## config.mk

```make
export PLATFORM = ihp-sg13g2
export DESIGN_NAME = ram16k_arbiter
export DESIGN_NICKNAME = d
export VERILOG_FILES = /design/src/rtl/ram_arb_pkg.sv /design/src/rtl/ram_arb_pick.sv /design/src/rtl/ram16k_arbiter.sv
export SDC_FILE = /design/constraint.sdc
export NUM_CORES = 1
export LEC_CHECK = 0
export ABC_AREA = 1
export BUFFER_PORTS_ARGS = -buffer_cell sg13g2_buf_2
export CORE_ASPECT_RATIO = 1.75
export CORE_MARGIN = 30
export CORE_UTILIZATION = 46
export CTS_BUF_LIST = sg13g2_buf_4
export DETAILED_ROUTE_END_ITERATION = 6
export PLACE_DENSITY_LB_ADDON = 0.15
export RECOVER_POWER = 25
export SLEW_MARGIN = 20
export SYNTH_ARGS = -nofsm -noshare
export SYNTH_HDL_FRONTEND = slang
export SYNTH_SLANG_ARGS = --single-unit
```

## constraint.sdc

```tcl
create_clock -name clk -period 1.3 [get_ports clk]
set_input_delay 0.26 -clock clk [delete_from_list [all_inputs] [get_ports clk]]
set_output_delay 0.26 -clock clk [all_outputs]
set_load 0.1 [all_outputs]
```

## src/rtl/ram_arb_pkg.sv

```systemverilog
// Shared types and constants for the two-port RAM16K arbiter.
package ram_arb_pkg;
    typedef enum logic [1:0] {
        IDLE = 2'd0,
        OWN0 = 2'd1,
        OWN1 = 2'd2
    } arb_state_t;

    localparam int ADDR_W_DEF = 14;
    localparam int DATA_W_DEF = 16;

    localparam logic SIDE0 = 1'b0;
    localparam logic SIDE1 = 1'b1;
endpackage

```

## src/rtl/ram_arb_pick.sv

```systemverilog
// Combinational winner select: owner keeps the RAM until it drops req or
// its hold budget runs out while the other side waits.
import ram_arb_pkg::*;

module ram_arb_pick (
    input  arb_state_t state,
    input  logic       rr,
    input  logic       req0,
    input  logic       req1,
    input  logic       hold_max,
    output logic       gnt0,
    output logic       gnt1
);
    logic idle0;
    logic idle1;

    assign idle0 = req0 & (~req1 | (rr == SIDE0));
    assign idle1 = req1 & (~req0 | (rr == SIDE1));

    always_comb begin
        gnt0 = idle0;
        gnt1 = idle1;
        case (state)
            OWN0: if (req0 && (!req1 || !hold_max)) begin
                gnt0 = 1'b1;
                gnt1 = 1'b0;
            end
            OWN1: if (req1 && (!req0 || !hold_max)) begin
                gnt0 = 1'b0;
                gnt1 = 1'b1;
            end
            default: ;
        endcase
    end
endmodule

```

## src/rtl/ram16k_arbiter.sv

```systemverilog
// Round-robin arbiter sharing one RAM16K between two requesters, with
// bounded lock ownership and registered read return.
//
// state | meaning
// IDLE  | no owner, round-robin decides between simultaneous requests
// OWN0  | requester 0 holds the RAM after a locked grant
// OWN1  | requester 1 holds the RAM after a locked grant
import ram_arb_pkg::*;

module ram16k_arbiter #(
    parameter int ADDR_W   = ADDR_W_DEF,
    parameter int DATA_W   = DATA_W_DEF,
    parameter int MAX_HOLD = 8
) (
    input  logic              clk,
    input  logic              rst_n,
    input  logic              req0,
    input  logic              req1,
    input  logic              we0,
    input  logic              we1,
    input  logic              lock0,
    input  logic              lock1,
    input  logic [ADDR_W-1:0] addr0,
    input  logic [ADDR_W-1:0] addr1,
    input  logic [DATA_W-1:0] wdata0,
    input  logic [DATA_W-1:0] wdata1,
    output logic              gnt0,
    output logic              gnt1,
    output logic              rvalid0,
    output logic              rvalid1,
    output logic [DATA_W-1:0] rdata0,
    output logic [DATA_W-1:0] rdata1,
    output logic [DATA_W-1:0] ram_in,
    output logic              ram_load,
    output logic [ADDR_W-1:0] ram_address,
    input  logic [DATA_W-1:0] ram_out
);
    localparam int                HOLD_W   = $clog2(MAX_HOLD + 1);
    localparam logic [HOLD_W-1:0] HOLD_LIM = HOLD_W'(MAX_HOLD);

    arb_state_t        state;
    logic              rr;
    logic [HOLD_W-1:0] hold_cnt;
    logic [HOLD_W-1:0] hold_inc;
    logic              pick0;
    logic              pick1;
    logic              keep;

    ram_arb_pick u_pick (
        .state    (state),
        .rr       (rr),
        .req0     (req0),
        .req1     (req1),
        .hold_max (hold_cnt == HOLD_LIM),
        .gnt0     (pick0),
        .gnt1     (pick1)
    );

    // Grants are gated by reset so nothing reaches the RAM while held in reset.
    assign gnt0 = pick0 & rst_n;
    assign gnt1 = pick1 & rst_n;

    assign ram_load    = (gnt0 & we0) | (gnt1 & we1);
    assign ram_address = gnt0 ? addr0  : (gnt1 ? addr1  : '0);
    assign ram_in      = gnt0 ? wdata0 : (gnt1 ? wdata1 : '0);

    assign keep     = ((state == OWN0) & gnt0) | ((state == OWN1) & gnt1);
    assign hold_inc = (hold_cnt == HOLD_LIM) ? HOLD_LIM : hold_cnt + HOLD_W'(1);

    always_ff @(posedge clk or negedge rst_n) begin
        if (!rst_n) begin
            state    <= IDLE;
            rr       <= SIDE0;
            hold_cnt <= '0;
            rvalid0  <= 1'b0;
            rvalid1  <= 1'b0;
            rdata0   <= '0;
            rdata1   <= '0;
        end else begin
            rvalid0 <= gnt0 & ~we0;
            rvalid1 <= gnt1 & ~we1;
            if (gnt0 && !we0) rdata0 <= ram_out;
            if (gnt1 && !we1) rdata1 <= ram_out;

            // rr only advances on grants decided by the round-robin rule.
            if ((gnt0 || gnt1) && !keep)
                rr <= gnt0 ? SIDE1 : SIDE0;

            if (gnt0) begin
                if (lock0) begin
                    state    <= OWN0;
                    hold_cnt <= (state == OWN0) ? hold_inc : HOLD_W'(1);
                end else begin
                    state    <= IDLE;
                    hold_cnt <= '0;
                end
            end else if (gnt1) begin
                if (lock1) begin
                    state    <= OWN1;
                    hold_cnt <= (state == OWN1) ? hold_inc : HOLD_W'(1);
                end else begin
                    state    <= IDLE;
                    hold_cnt <= '0;
                end
            end else begin
                state    <= IDLE;
                hold_cnt <= '0;
            end
        end
    end
endmodule

```

-- Word level (Yosys, flattened, before mapping)
Index checks and enable logic that the tools add are counted.
- register bits: 41
- output and inout port bits: 67
- input port bits: 84
- bitwise operators: 19
- $add $sub $neg: 1
- muxes and demuxes: 22
- reduce and logical (&&, ||, !) cells: 14
- eq/ne operators: 3
- operators by type and width (cell ; number):
    $mux W16 ; 2
    $mux W14 ; 2
    $mux W4 ; 7
    $and A1 B1 Y1 ; 10
    $logic_not A1 Y1 ; 6
    $mux W1 ; 6
    $mux W2 ; 3
    $logic_and A1 B1 Y1 ; 5
    $not A1 Y1 ; 5
    $add A4 B1 Y4 const B ; 1
    $eq A4 B4 Y1 const B ; 1
    $or A1 B1 Y1 ; 4
    $pmux W1 S2 ; 2
    $logic_or A1 B1 Y1 ; 3
    $eq A2 B1 Y1 const B ; 1
    $eq A2 B2 Y1 const B ; 1

-- Longest topological paths before layout
Gate-level depths: netlist (run 1).
- depth in word-level cells: 11
- depth in mapped cells: 14
- depth with buffers taken out: 13

-- By module
From an unflattened synthesis (run 1), not the netlist that was laid out.
- cells, all modules: 240
- area, all modules: 3808.4 um^2
- by module, submodules not included (module ; instances ; area an instance (um^2) ; cells each):
    ram16k_arbiter ; 1 ; 3692.3 ; 228
    ram_arb_pick ; 1 ; 116.1 ; 12

-- Worst setup path before layout (run 1)
No wires, ideal clock.
- path kind: register to output
- start: reg hold_cnt[0]
- end: out ram_address[0]
- path buffers: 1
- cell stages (with the launch flop): 11
- data arrival time: 1535 ps
- path slack: -495 ps
- cells stage by stage: dfrbpq_1 > nor2_1 > nand2_1 > nand2_1 > nand2_1 > nand2_2 > nand2_1 > nand2_1 > nand2_2 > buf_1 > o21ai_1
- longest elaborated chain between the ends: 9
- RTL lines (item ; line ; RTL):
    from (decl) ; ram16k_arbiter.sv:43 ; logic [HOLD_W-1:0] hold_cnt;
    from (signal assigned) ; ram16k_arbiter.sv:92 ; hold_cnt <= (state == OWN0) ? hold_inc : HOLD_W'(1);
    from (signal assigned) ; ram16k_arbiter.sv:100 ; hold_cnt <= (state == OWN1) ? hold_inc : HOLD_W'(1);
    $eq A4 B4 Y1 (*) ; ram16k_arbiter.sv:54 ; .hold_max (hold_cnt == HOLD_LIM),
    $logic_not A1 Y1 (*) ; ram_arb_pick.sv:24, ram_arb_pick.sv:28 ;
    $logic_or A1 B1 Y1 (on tied branches) ; ram_arb_pick.sv:28, ram_arb_pick.sv:24 ;
    $logic_and A1 B1 Y1 (on tied branches) ; ram_arb_pick.sv:28, ram_arb_pick.sv:24 ;
    $mux W1 (on tied branches) ; ram_arb_pick.sv:28, ram_arb_pick.sv:24 ;
    $pmux W1 S2 ; ram_arb_pick.sv:23 ; case (state)
    $and A1 B1 Y1 ; ram16k_arbiter.sv:61 ; assign gnt1 = pick1 & rst_n;
    $mux W14 ; ram16k_arbiter.sv:64 ; assign ram_address = gnt0 ? addr0 : (gnt1 ? addr1 : '0);
    $mux W14 (*) ; ram16k_arbiter.sv:64 ;
    to (decl) ; ram16k_arbiter.sv:35 ; output logic [ADDR_W-1:0] ram_address,
Mark *: on every way between the ends. The rest lies on a longest branch, timed or not.

-- Worst setup path in the final report (run 1)
- start: reg hold_cnt[0]
- end: out ram_in[4]
- longest elaborated chain between the ends: 9
- RTL lines (item ; line ; RTL):
    $eq A4 B4 Y1 (*) ; ram16k_arbiter.sv:54 ;
    $logic_not A1 Y1 (*) ; ram_arb_pick.sv:24, ram_arb_pick.sv:28 ;
    $logic_or A1 B1 Y1 (on tied branches) ; ram_arb_pick.sv:28, ram_arb_pick.sv:24 ;
    $logic_and A1 B1 Y1 (on tied branches) ; ram_arb_pick.sv:28, ram_arb_pick.sv:24 ;
    $mux W1 (on tied branches) ; ram_arb_pick.sv:28, ram_arb_pick.sv:24 ;
    $pmux W1 S2 ; ram_arb_pick.sv:23 ;
    $and A1 B1 Y1 ; ram16k_arbiter.sv:61 ;
    $mux W16 ; ram16k_arbiter.sv:65 ; assign ram_in = gnt0 ? wdata0 : (gnt1 ? wdata1 : '0);
    $mux W16 (*) ; ram16k_arbiter.sv:65 ;
    to (decl) ; ram16k_arbiter.sv:33 ; output logic [DATA_W-1:0] ram_in,
Marked as above.

==> results of run 1 <==
metrics by stage:
stage,power (mW),TNS (ps),setup slack (ps),hold slack [ps]
finish,4.83,-13590,-407,212
global route,4.98,-19410,-523,195
CTS,4.80,-11400,-365,207
detailed placement,4.20,-6610,-214,281
global placement,4.17,-4970,-174,277
floorplan,3.43,-15960,-441,265
layer usage:
layer / GRT usage / part of all wire / up-vias
Metal5: 0 / 0 / -
Metal2: 0.197 / 0.51 / 1165
Metal1: - / - / 1306
Metal4: 0.000193 / 0.024 / 0
Metal3: 0.133 / 0.47 / 63
flip-flops by register name (all words and copies together), names as in the netlist:
signal    count
hold_cnt      4
rvalid0       1
rdata0       16
rdata1       16
rvalid1       1
state         2
rr            1
kinds of logic (layout without fill, tap and decap cells):
group | count (synthesis) | after routing | synth area share
simple gates | 95 | 95 | 0.188
xor+xnor | 2 | 2 | 0.00742
compound gates | 68 | 68 | 0.176
flops | 41 | 41 | 0.513
buf+inv | 68 | 284 | 0.115
power by group through the flow:
stage	combinational, mW	clock, mW	sequential [mW]
6_report	2.18	0.558	2.10
5_1_grt	2.26	0.614	2.11
4_1_cts	2.15	0.558	2.09
3_5_place_dp	2.10	0	2.11
3_3_place_gp	2.07	0	2.10
2_1_floorplan	0.518	0	2.91
area by class of cell:
| class | count | area share |
|---|---|---|
| inverters | 56 | 0.0415 |
| multi-input cells | 165 | 0.200 |
| flip-flops and latches | 41 | 0.268 |
| clock inverters | 7 | 0.00507 |
| clock buffers | 9 | 0.0174 |
| repair buffers | 212 | 0.468 |
worst max-delay path by stage:
stage,end,slack [ps],cells after the start
5_1_grt,ram_in[4],-520,13
2_1_floorplan,ram_address[0],-440,8
4_1_cts,ram_in[8],-370,13
6_report,ram_in[4],-410,13
3_5_place_dp,ram_in[8],-210,12
3_3_place_gp,ram_address[5],-170,11
cells in the mapped netlist, drive strengths merged:
| cell type | number |
|---|---|
| nand2 | 64 |
| inv | 56 |
| o21ai | 49 |
| dfrbpq | 41 |
| nor2 | 21 |
| a21oi | 19 |
| buf | 12 |
| nand3 | 5 |
| nor2b | 4 |
| nand2b | 1 |
| xnor2 | 1 |
| xor2 | 1 |
layout by cell type, fill, tap and decap left out:
cell type	n
a21oi_2	13
nand2_1	52
nor2_1	14
buf_2	114
nor2b_2	2
buf_8	21
xnor2_1	1
nand2_2	12
nand2b_1	1
buf_1	37
inv_1	61
dfrbpq_1	39
o21ai_1	49
inv_2	1
buf_4	12
nor2_2	7
xor2_1	1
nand3_1	5
a21oi_1	6
dfrbpq_2	2
inv_4	1
buf_16	37
nor2b_1	2
worst max-delay path: stages, from the launching register on:
cell and delay (ps):
dfrbpq_2 190, nor2_2 90, nand2_2 80, inv_1 50, nand2_1 60, nand3_1 70
nand3_1 90, inv_1 70, buf_8 100, buf_8 80, nand2_1 50, o21ai_1 50
buf_2 120, buf_16 90
repair_timing:
item                                    in CTS  in global routing
pin swaps                                    7                  7
setup buffers                               16                  1
gates resized for setup                     25                 20
endpoints found under the setup margin      49                 70
==> metrics.md, run 1 <==
| Metric | Value |
|---|---|
| Synth-to-Final Area Change | 92.0% |
| Core box area | 8360 um^2 |
| RSZ-0062 raised after global routing | yes |
| Iteration-0 DRC Markers | 154 |
| Post-Syn Instances | 274 |
| Diode count | 0 |
| 1st-pass router iterations | 4 |
| Max-slew violations | 0 |
| Sw Pwr | 1.86 mW |
| Reg clk slew, reported paths | 50 ps |
| CP Class | reg2out |
| Port bufs | 150 |
| CTS buffer count | 9 |
| Gr usage total | 0.0806 |
| Ratio of cells with drive above 1 in the final layout | 0.453 |
| Gp weighted congestion | 0.652 |
| Worst-case clock buffer depth | 2 |
| Worst Path Arrival | 1450 ps |
| Syn_area_per_cell | 14.3 um^2 |
| Final setup fails | 57 |
| Post-synth top area share | 0.513 |
| Die Y | 182 um |
| CTS hold repair buffers | 0 |
| Final std cells w/o fill | 490 |
| Clock Skews | 5.80 ps |
| CTS root buf | buf_4 |
| Ys Warns | 1 |
| Pwr/cell area | 643 nW/um^2 |
| Sequential-to-total area share from yosys stat | 0.513 |
| Worst reg-to-reg path cell count | 21 |
| Final Util | 0.899 |
| Number of fill cells | 237 |
| Min Tclk post-route | 1710 ps |
| Die area | 23600 um^2 |
| Final WL | 14800 um |
| Combinational share of power | 0.451 |
| P_leak | 164 nW |
| Slew headroom | 0.829 |
| Hold path start | lock1 |
| Worst EP required | 1040 ps |
| Library cells used by synthesis | 18 |
| Inst Count DP | 460 |
| Worst slew pin tran | 429 ps |
| Via count of the routed design | 2534 |
| Status | finished with violations |
| Max FO, Critical Path | 8 |
| Max-fanout violation count | 0 |
| Sw Ratio | 0.386 |
| DR WL Metal3 | 6940 um |
| GRT overflow | 0 |
| First-pass GRT wire length | 20100 um |
| Max-cap viol count | 0 |
| Clock sinks | 41 |
| Setup crit end kind | output pin |
| Starting Density | 0.468 |
| CP startpoint | hold_cnt[0]$_DFF_PN0_ |
| Nets | 569 |
| Clock group share of total power | 0.116 |
| Seq pwr share | 0.434 |
| Placed Area | 6880 um^2 |
| Endpoints failing hold | 0 |
| H-tree levels | 3 |
| DR WL Metal4 | 353 um |
| Vias per cell | 5.17 |
| Metal2 wire length | 7500 um |
| WHS Endpoint | state[1]$_DFF_PN0_ |
| # Taps | 0 |
| Syn_nets | 358 |
| Maximum VDD drop | 7.35 mV |
| Largest area contributor in the netlist | dfrbpq_1 |
| Worst setup SP type | register |
| Int Pwr | 2.97 mW |
| Worst reg2reg setup slack | -330 ps |
| Fin area | 7510 um^2 |
| Number of I/O pins | 151 |
| Max Fclk | 0.586 GHz |
| Antenna violations before repair | 0 |
| Hold crit path type | in2reg |
| Die width | 130 um |
| TritonCTS clock tree | done |
| Mapped cell area | 3910 um^2 |
| Register area | 2010 um^2 |
| Flops & latches, synth | 41 |
| Latest clock arrival within the worst-skew pair | 230 ps |
| Drc violations | 0 |
| Pin count of the biggest net entering global routing | 9 |
| WL/cell | 30.2 um |
| Multi-input logic area | 1500 um^2 |
| Post-DP HPWL | 11800 um |
| FF-to-FF Start | hold_cnt[0]$_DFF_PN0_ |
| Final setup margin | -407 ps |
| Reg-to-reg endpoint | rr$_DFFE_PN0P_ |
| # rows | 32 |
| Final worst-path cycle share | 1.31 |
| Hold path cells | 2 |
| Failing checks | setup timing |
| Synth top area cells | dfrbpq_1, o21ai_1, nand2_1 |
| Post-DRT Antenna Nets | 0 |
| Vias in the first global route | 2564 |
No activity file was read; power rests on OpenSTA's default activity.
==> run 2: changes to the inputs <==
- CORE_ASPECT_RATIO: 1.75 -> unset
==> run 2 against run 1 <==
Against the previous run:
- the flow still finishes with violations (setup timing)
- die area fell by 1.8%
- fmax fell by 0.25%
- sequential share of layout area rose by 0.45 points
- highest routed layer unchanged
==> metrics.md, run 2 (synthesis results as in run 1) <==
| Metric | Value |
|---|---|
| RSZ-0062 raised after global routing | yes |
| Vias per cell | 5.07 |
| Final WL | 14200 um |
| Synth-to-Final Area Change | 88.5% |
| TritonCTS clock tree | done |
| Final setup fails | 49 |
| 1st-pass router iterations | 4 |
| Clock group share of total power | 0.115 |
| Worst-case clock buffer depth | 2 |
| H-tree levels | 3 |
| Pre-CTS setup slack | -175 ps |
| Antenna violations before repair | 0 |
| CTS buffer count | 9 |
| Nets | 563 |
| Post-DP HPWL | 12200 um |
| Starting Density | 0.471 |
| Grt Metal2 use | 0.175 |
| Gp weighted congestion | 0.633 |
| Clock sinks | 41 |
| Die width | 152 um |
| CTS hold repair buffers | 0 |
| Reg clk slew, reported paths | 40 ps |
| Port bufs | 150 |
| FF-to-FF Start | hold_cnt[2]$_DFF_PN0_ |
| Sw Pwr | 1.83 mW |
| Worst setup SP type | register |
| CTS root buf | buf_4 |
| Pin count of the biggest net entering global routing | 9 |
| # Taps | 0 |
| Setup crit end kind | output pin |
| Seq pwr share | 0.437 |
| Gr usage total | 0.0794 |
| Max-cap viol count | 0 |
| Worst reg2reg setup slack | -60 ps |
| Pwr/cell area | 647 nW/um^2 |
| Status | finished with violations |
| Global route hottest layer | Metal2 |
| Iteration-0 DRC Markers | 123 |
| Combinational share of power | 0.448 |
| Via count of the routed design | 2454 |
| Slew headroom | 0.907 |
| # rows | 24 |
| First-pass GRT wire length | 19700 um |
| Final setup margin | -412 ps |
| Max FO, Critical Path | 7 |
| Most frequent cells in the layout | buf_2, inv_1, o21ai_1 |
| GRT overflow | 0 |
| GR Metal4 Demand/Resource | 0 |
| Failing checks | setup timing |
| Drc violations | 0 |
| Latest clock arrival within the worst-skew pair | 220 ps |
| WL/cell | 29.3 um |
| Hold crit path type | in2reg |
| Int Pwr | 2.95 mW |
| Core box area | 8320 um^2 |
| Clock Skews | 4.08 ps |
| Most common cell after layout, fill and taps aside | buf_2 |
| Worst Path Arrival | 1450 ps |
| CP Class | reg2out |
| Worst EP required | 1040 ps |
| Maximum VDD drop | 5.94 mV |
| Min Tclk post-route | 1710 ps |
| Biggest regs | rdata0: 16 flops, rdata1: 16 flops, hold_cnt: 4 flops |
| Die area | 23200 um^2 |
| Die Y | 152 um |
| Endpoints failing hold | 0 |
| Max Fclk | 0.584 GHz |
| Diode count | 0 |
| Final worst-path cycle share | 1.32 |
| Max-slew violations | 0 |
| Metal3 Track Usage GR | 0.145 |
| Worst slew pin tran | 234 ps |
| P_leak | 166 nW |
| Sw Ratio | 0.383 |
| Hold path start | ram_out[15] |
| Ratio of cells with drive above 1 in the final layout | 0.479 |
| Vias in the first global route | 2520 |
| Hold slack | 224 ps |
| Number of I/O pins | 151 |
| Post-DRT Antenna Nets | 0 |
| CP startpoint | hold_cnt[3]$_DFF_PN0_ |
| Max-fanout violation count | 0 |
## run 2: cell count changes in the layout (fill, tap and decap cells not counted), moves of 3 or more
cell,change
buf_2,+10
nand2_2,+6
nand2_1,-6
buf_1,-11
buf_4,+3
buf_8,-7
## run 2: area by class of cell
| type | instances | area [um^2] |
|---|---|---|
| Multi-Input combinational cell | 165 | 1520 |
| Timing Repair Buffer | 206 | 3360 |
| Fill cell | 242 | 942 |
| Clock inverter | 7 | 38.1 |
| Sequential cell | 41 | 2010 |
| Inverter | 56 | 310 |
| Clock buffer | 9 | 131 |
## run 2: final timing paths
path / end / cells after the start
hold / removal: rdata1[15]$_DFFE_PN0P_ / 3
setup / recovery: ram_address[5] / 13
hold reg to reg: rdata0[2]$_DFFE_PN0P_ / 2
setup reg to reg: rdata0[6]$_DFFE_PN0P_ / 15
max in group asynchronous: rdata1[3]$_DFFE_PN0P_ / 5
min in group asynchronous: hold_cnt[2]$_DFF_PN0_ / 2
## run 2: power by group through the flow
stage	sequential, mW	combinational (mW)	clock [mW]
floorplan	2.91	0.518	0
detailed placement	2.11	2.11	0
CTS	2.09	2.14	0.564
finish	2.09	2.14	0.548
global placement	2.10	2.08	0
global route	2.10	2.22	0.611
## run 2: stage by stage
step | total power [mW] | cell area (um^2) | cells | setup TNS [ps] | utilization
floorplan | 3.43 | 3960 | 274 | -15960 | -
global placement | 4.18 | 6940 | 462 | -5840 | 0.835
detailed placement | 4.22 | 6940 | 462 | -7130 | 0.835
CTS | 4.79 | 7250 | 483 | -11210 | 0.871
global route | 4.93 | 7380 | 484 | -19580 | 0.887
finish | 4.77 | 7380 | 484 | -12850 | 0.887
## run 2: metal layers
| metal | part of all wire | routed length (um) | up-vias |
|---|---|---|---|
| Metal1 | - | - | 1297 |
| Metal2 | 0.44 | 6290 | 1105 |
| Metal3 | 0.53 | 7470 | 52 |
| Metal4 | 0.029 | 410 | 0 |
| Metal5 | 0 | 0 | - |
## run 2: worst max-delay path, cell delays in order (launching register included)
cell and delay [ps]:
dfrbpq_1 180, inv_2 30, nor2_2 50, nand2_2 80, inv_2 40, nand2_1 40, nand3_1 70, nand3_1 160
inv_2 90, buf_8 100, buf_8 80, nand2_1 50, o21ai_1 100, buf_16 150
## run 2: what timing repair did
action,4_1_cts,5_1_grt
setup endpoints to repair,50,68
resized for setup,14,19
setup buffers,5,3
pin swaps,7,4
==> run 3: changes to the inputs <==
- RECOVER_POWER: 25 -> unset
==> run 3 against run 2 <==
Against the previous run:
- register-to-register slack about the same
- largest cell class unchanged
- critical path depth did not move
- die area did not move
- core utilization hardly changed
- clock skew hardly changed
- first-iteration DRC count decreased by 8.1%
- sequential power about the same
- the flow still finishes with violations (setup timing)
- critical path type unchanged
- global-route usage stayed put
- sequential share of layout area about the same
- flip-flop and latch count stayed put
==> metrics.md, run 3 (synthesis results as in run 1) <==
| Metric | Value |
|---|---|
| Status | finished with violations |
| Failing checks | setup timing |
| Multi-input logic area | 1520 um^2 |
| GRT overflow | 0 |
| 1st-pass router iterations | 4 |
| H-tree levels | 3 |
| Worst Path Arrival | 1450 ps |
| Max FO, Critical Path | 7 |
| Core box area | 8320 um^2 |
| Reg clk slew, reported paths | 40 ps |
| First-pass GRT wire length | 19700 um |
| Die width | 152 um |
| Hold path cells | 3 |
| Via count of the routed design | 2452 |
| CP Class | reg2out |
| Placed Area | 6940 um^2 |
| Gp weighted congestion | 0.633 |
| FF-to-FF Start | state[1]$_DFF_PN0_ |
| Starting Density | 0.471 |
| Drc violations | 0 |
| Post-DP HPWL | 12200 um |
| Post-DRT Antenna Nets | 0 |
| Die area | 23200 um^2 |
| TritonCTS clock tree | done |
| Vias per cell | 5.07 |
| Final worst-path cycle share | 1.31 |
| Worst reg2reg setup slack | -60 ps |
| Register area | 2010 um^2 |
| Worst slew pin tran | 234 ps |
| Die Y | 152 um |
| Pre-CTS setup slack | -175 ps |
| Max-cap viol count | 0 |
| Latest clock arrival within the worst-skew pair | 220 ps |
| Most frequent cells in the layout | buf_2, inv_1, o21ai_1 |
| Inst Count DP | 462 |
| Final setup fails | 49 |
| Slew headroom | 0.907 |
| Final setup margin | -407 ps |
| # rows | 24 |
| Number of I/O pins | 151 |
| Hold crit path type | in2reg |
| CTS hold repair buffers | 0 |
| Pwr/cell area | 647 nW/um^2 |
| Worst setup SP type | register |
| Most common cell after layout, fill and taps aside | buf_2 |
| Max-fanout violation count | 0 |
| Gr usage total | 0.0794 |
| Clock sinks | 41 |
| Setup crit end kind | output pin |
| Endpoints failing hold | 0 |
| CTS root buf | buf_4 |
| RSZ-0062 raised after global routing | yes |
| Vias in the first global route | 2520 |
| Worst reg-to-reg path cell count | 13 |
| Clock Skews | 4.16 ps |
| WHS Endpoint | rdata1[15]$_DFFE_PN0P_ |
| Total power | 4.77 mW |
| Ratio of cells with drive above 1 in the final layout | 0.483 |
| Final WL | 14200 um |
| Biggest regs | rdata0: 16 flops, rdata1: 16 flops, hold_cnt: 4 flops |
| Hold slack | 223 ps |
| Synth-to-Final Area Change | 88.5% |
| Maximum VDD drop | 5.94 mV |
| Reg-to-reg endpoint | rdata0[6]$_DFFE_PN0P_ |
| Hold path start | ram_out[15] |
| Antenna violations before repair | 0 |
| # Taps | 0 |
| Fin area | 7380 um^2 |
| Iteration-0 DRC Markers | 113 |
| Max-slew violations | 0 |
| P_leak | 166 nW |
| Worst-case clock buffer depth | 2 |
| Port bufs | 150 |
| Worst EP required | 1040 ps |
| Final std cells w/o fill | 484 |
| Pin count of the biggest net entering global routing | 9 |
| Max Fclk | 0.586 GHz |
| Nets | 563 |
| Diode count | 0 |
| Min Tclk post-route | 1710 ps |
| CTS buffer count | 9 |
| WL/cell | 29.3 um |
| Number of fill cells | 242 |
## run 3: changes by cell type in the layout (fill, tap and decap cells not counted)
cell,before,now
buf_1,26,24
buf_2,124,126
## run 3: what timing repair did
item | in CTS | in global routing
gates resized for setup | 14 | 19
setup buffers | 5 | 3
pin swaps | 7 | 4
setup endpoints to repair | 50 | 68
## run 3: layout make-up
| cell class | count | share of cell area |
|---|---|---|
| Clock buffer | 9 | 0.0177 |
| Clock inverter | 7 | 0.00516 |
| Inverter | 56 | 0.0420 |
| Multi-Input combinational cell | 165 | 0.207 |
| Sequential cell | 41 | 0.272 |
| Timing Repair Buffer | 206 | 0.456 |
## run 3: through the flow
stage / setup TNS, ps / util
CTS: -11210 / 0.871
global route: -19580 / 0.887
finish: -12800 / 0.887
global placement: -5840 / 0.835
floorplan: -15960 / -
detailed placement: -7130 / 0.835
## run 3: worst max path at each step
| stage | slack, ps | to | startpoint | cells after the start |
|---|---|---|---|---|
| 3_5_place_dp | -180 | ram_in[12] | req0 | 12 |
| 4_1_cts | -370 | ram_address[7] | hold_cnt[3]$_DFF_PN0_ | 13 |
| 3_3_place_gp | -160 | ram_in[4] | req0 | 12 |
| 2_1_floorplan | -440 | ram_address[0] | req0 | 8 |
| 6_report | -410 | ram_address[5] | hold_cnt[3]$_DFF_PN0_ | 13 |
| 5_1_grt | -540 | ram_in[4] | hold_cnt[3]$_DFF_PN0_ | 14 |
## run 3: report_power, final
| part | internal, mW | switching (mW) |
|---|---|---|
| combinational | 0.671 | 1.47 |
| sequential | 2.01 | 0.0822 |
| clock | 0.270 | 0.277 |
| total | 2.95 | 1.83 |
## run 3: layer usage
metal,wire (um),track usage,up-vias
Metal5,0,0,-
Metal1,-,-,1297
Metal4,408,0,0
Metal2,6280,0.175,1096
Metal3,7490,0.145,59
## run 3: critical path, stage by stage, from the launching register on
cell and delay (ps):
dfrbpq_1 180, inv_2 30, nor2_2 50, nand2_2 80, inv_2 40, nand2_1 40
nand3_1 70, nand3_1 150, inv_2 80, buf_8 100, buf_8 80, nand2_1 50
o21ai_1 100, buf_16 150
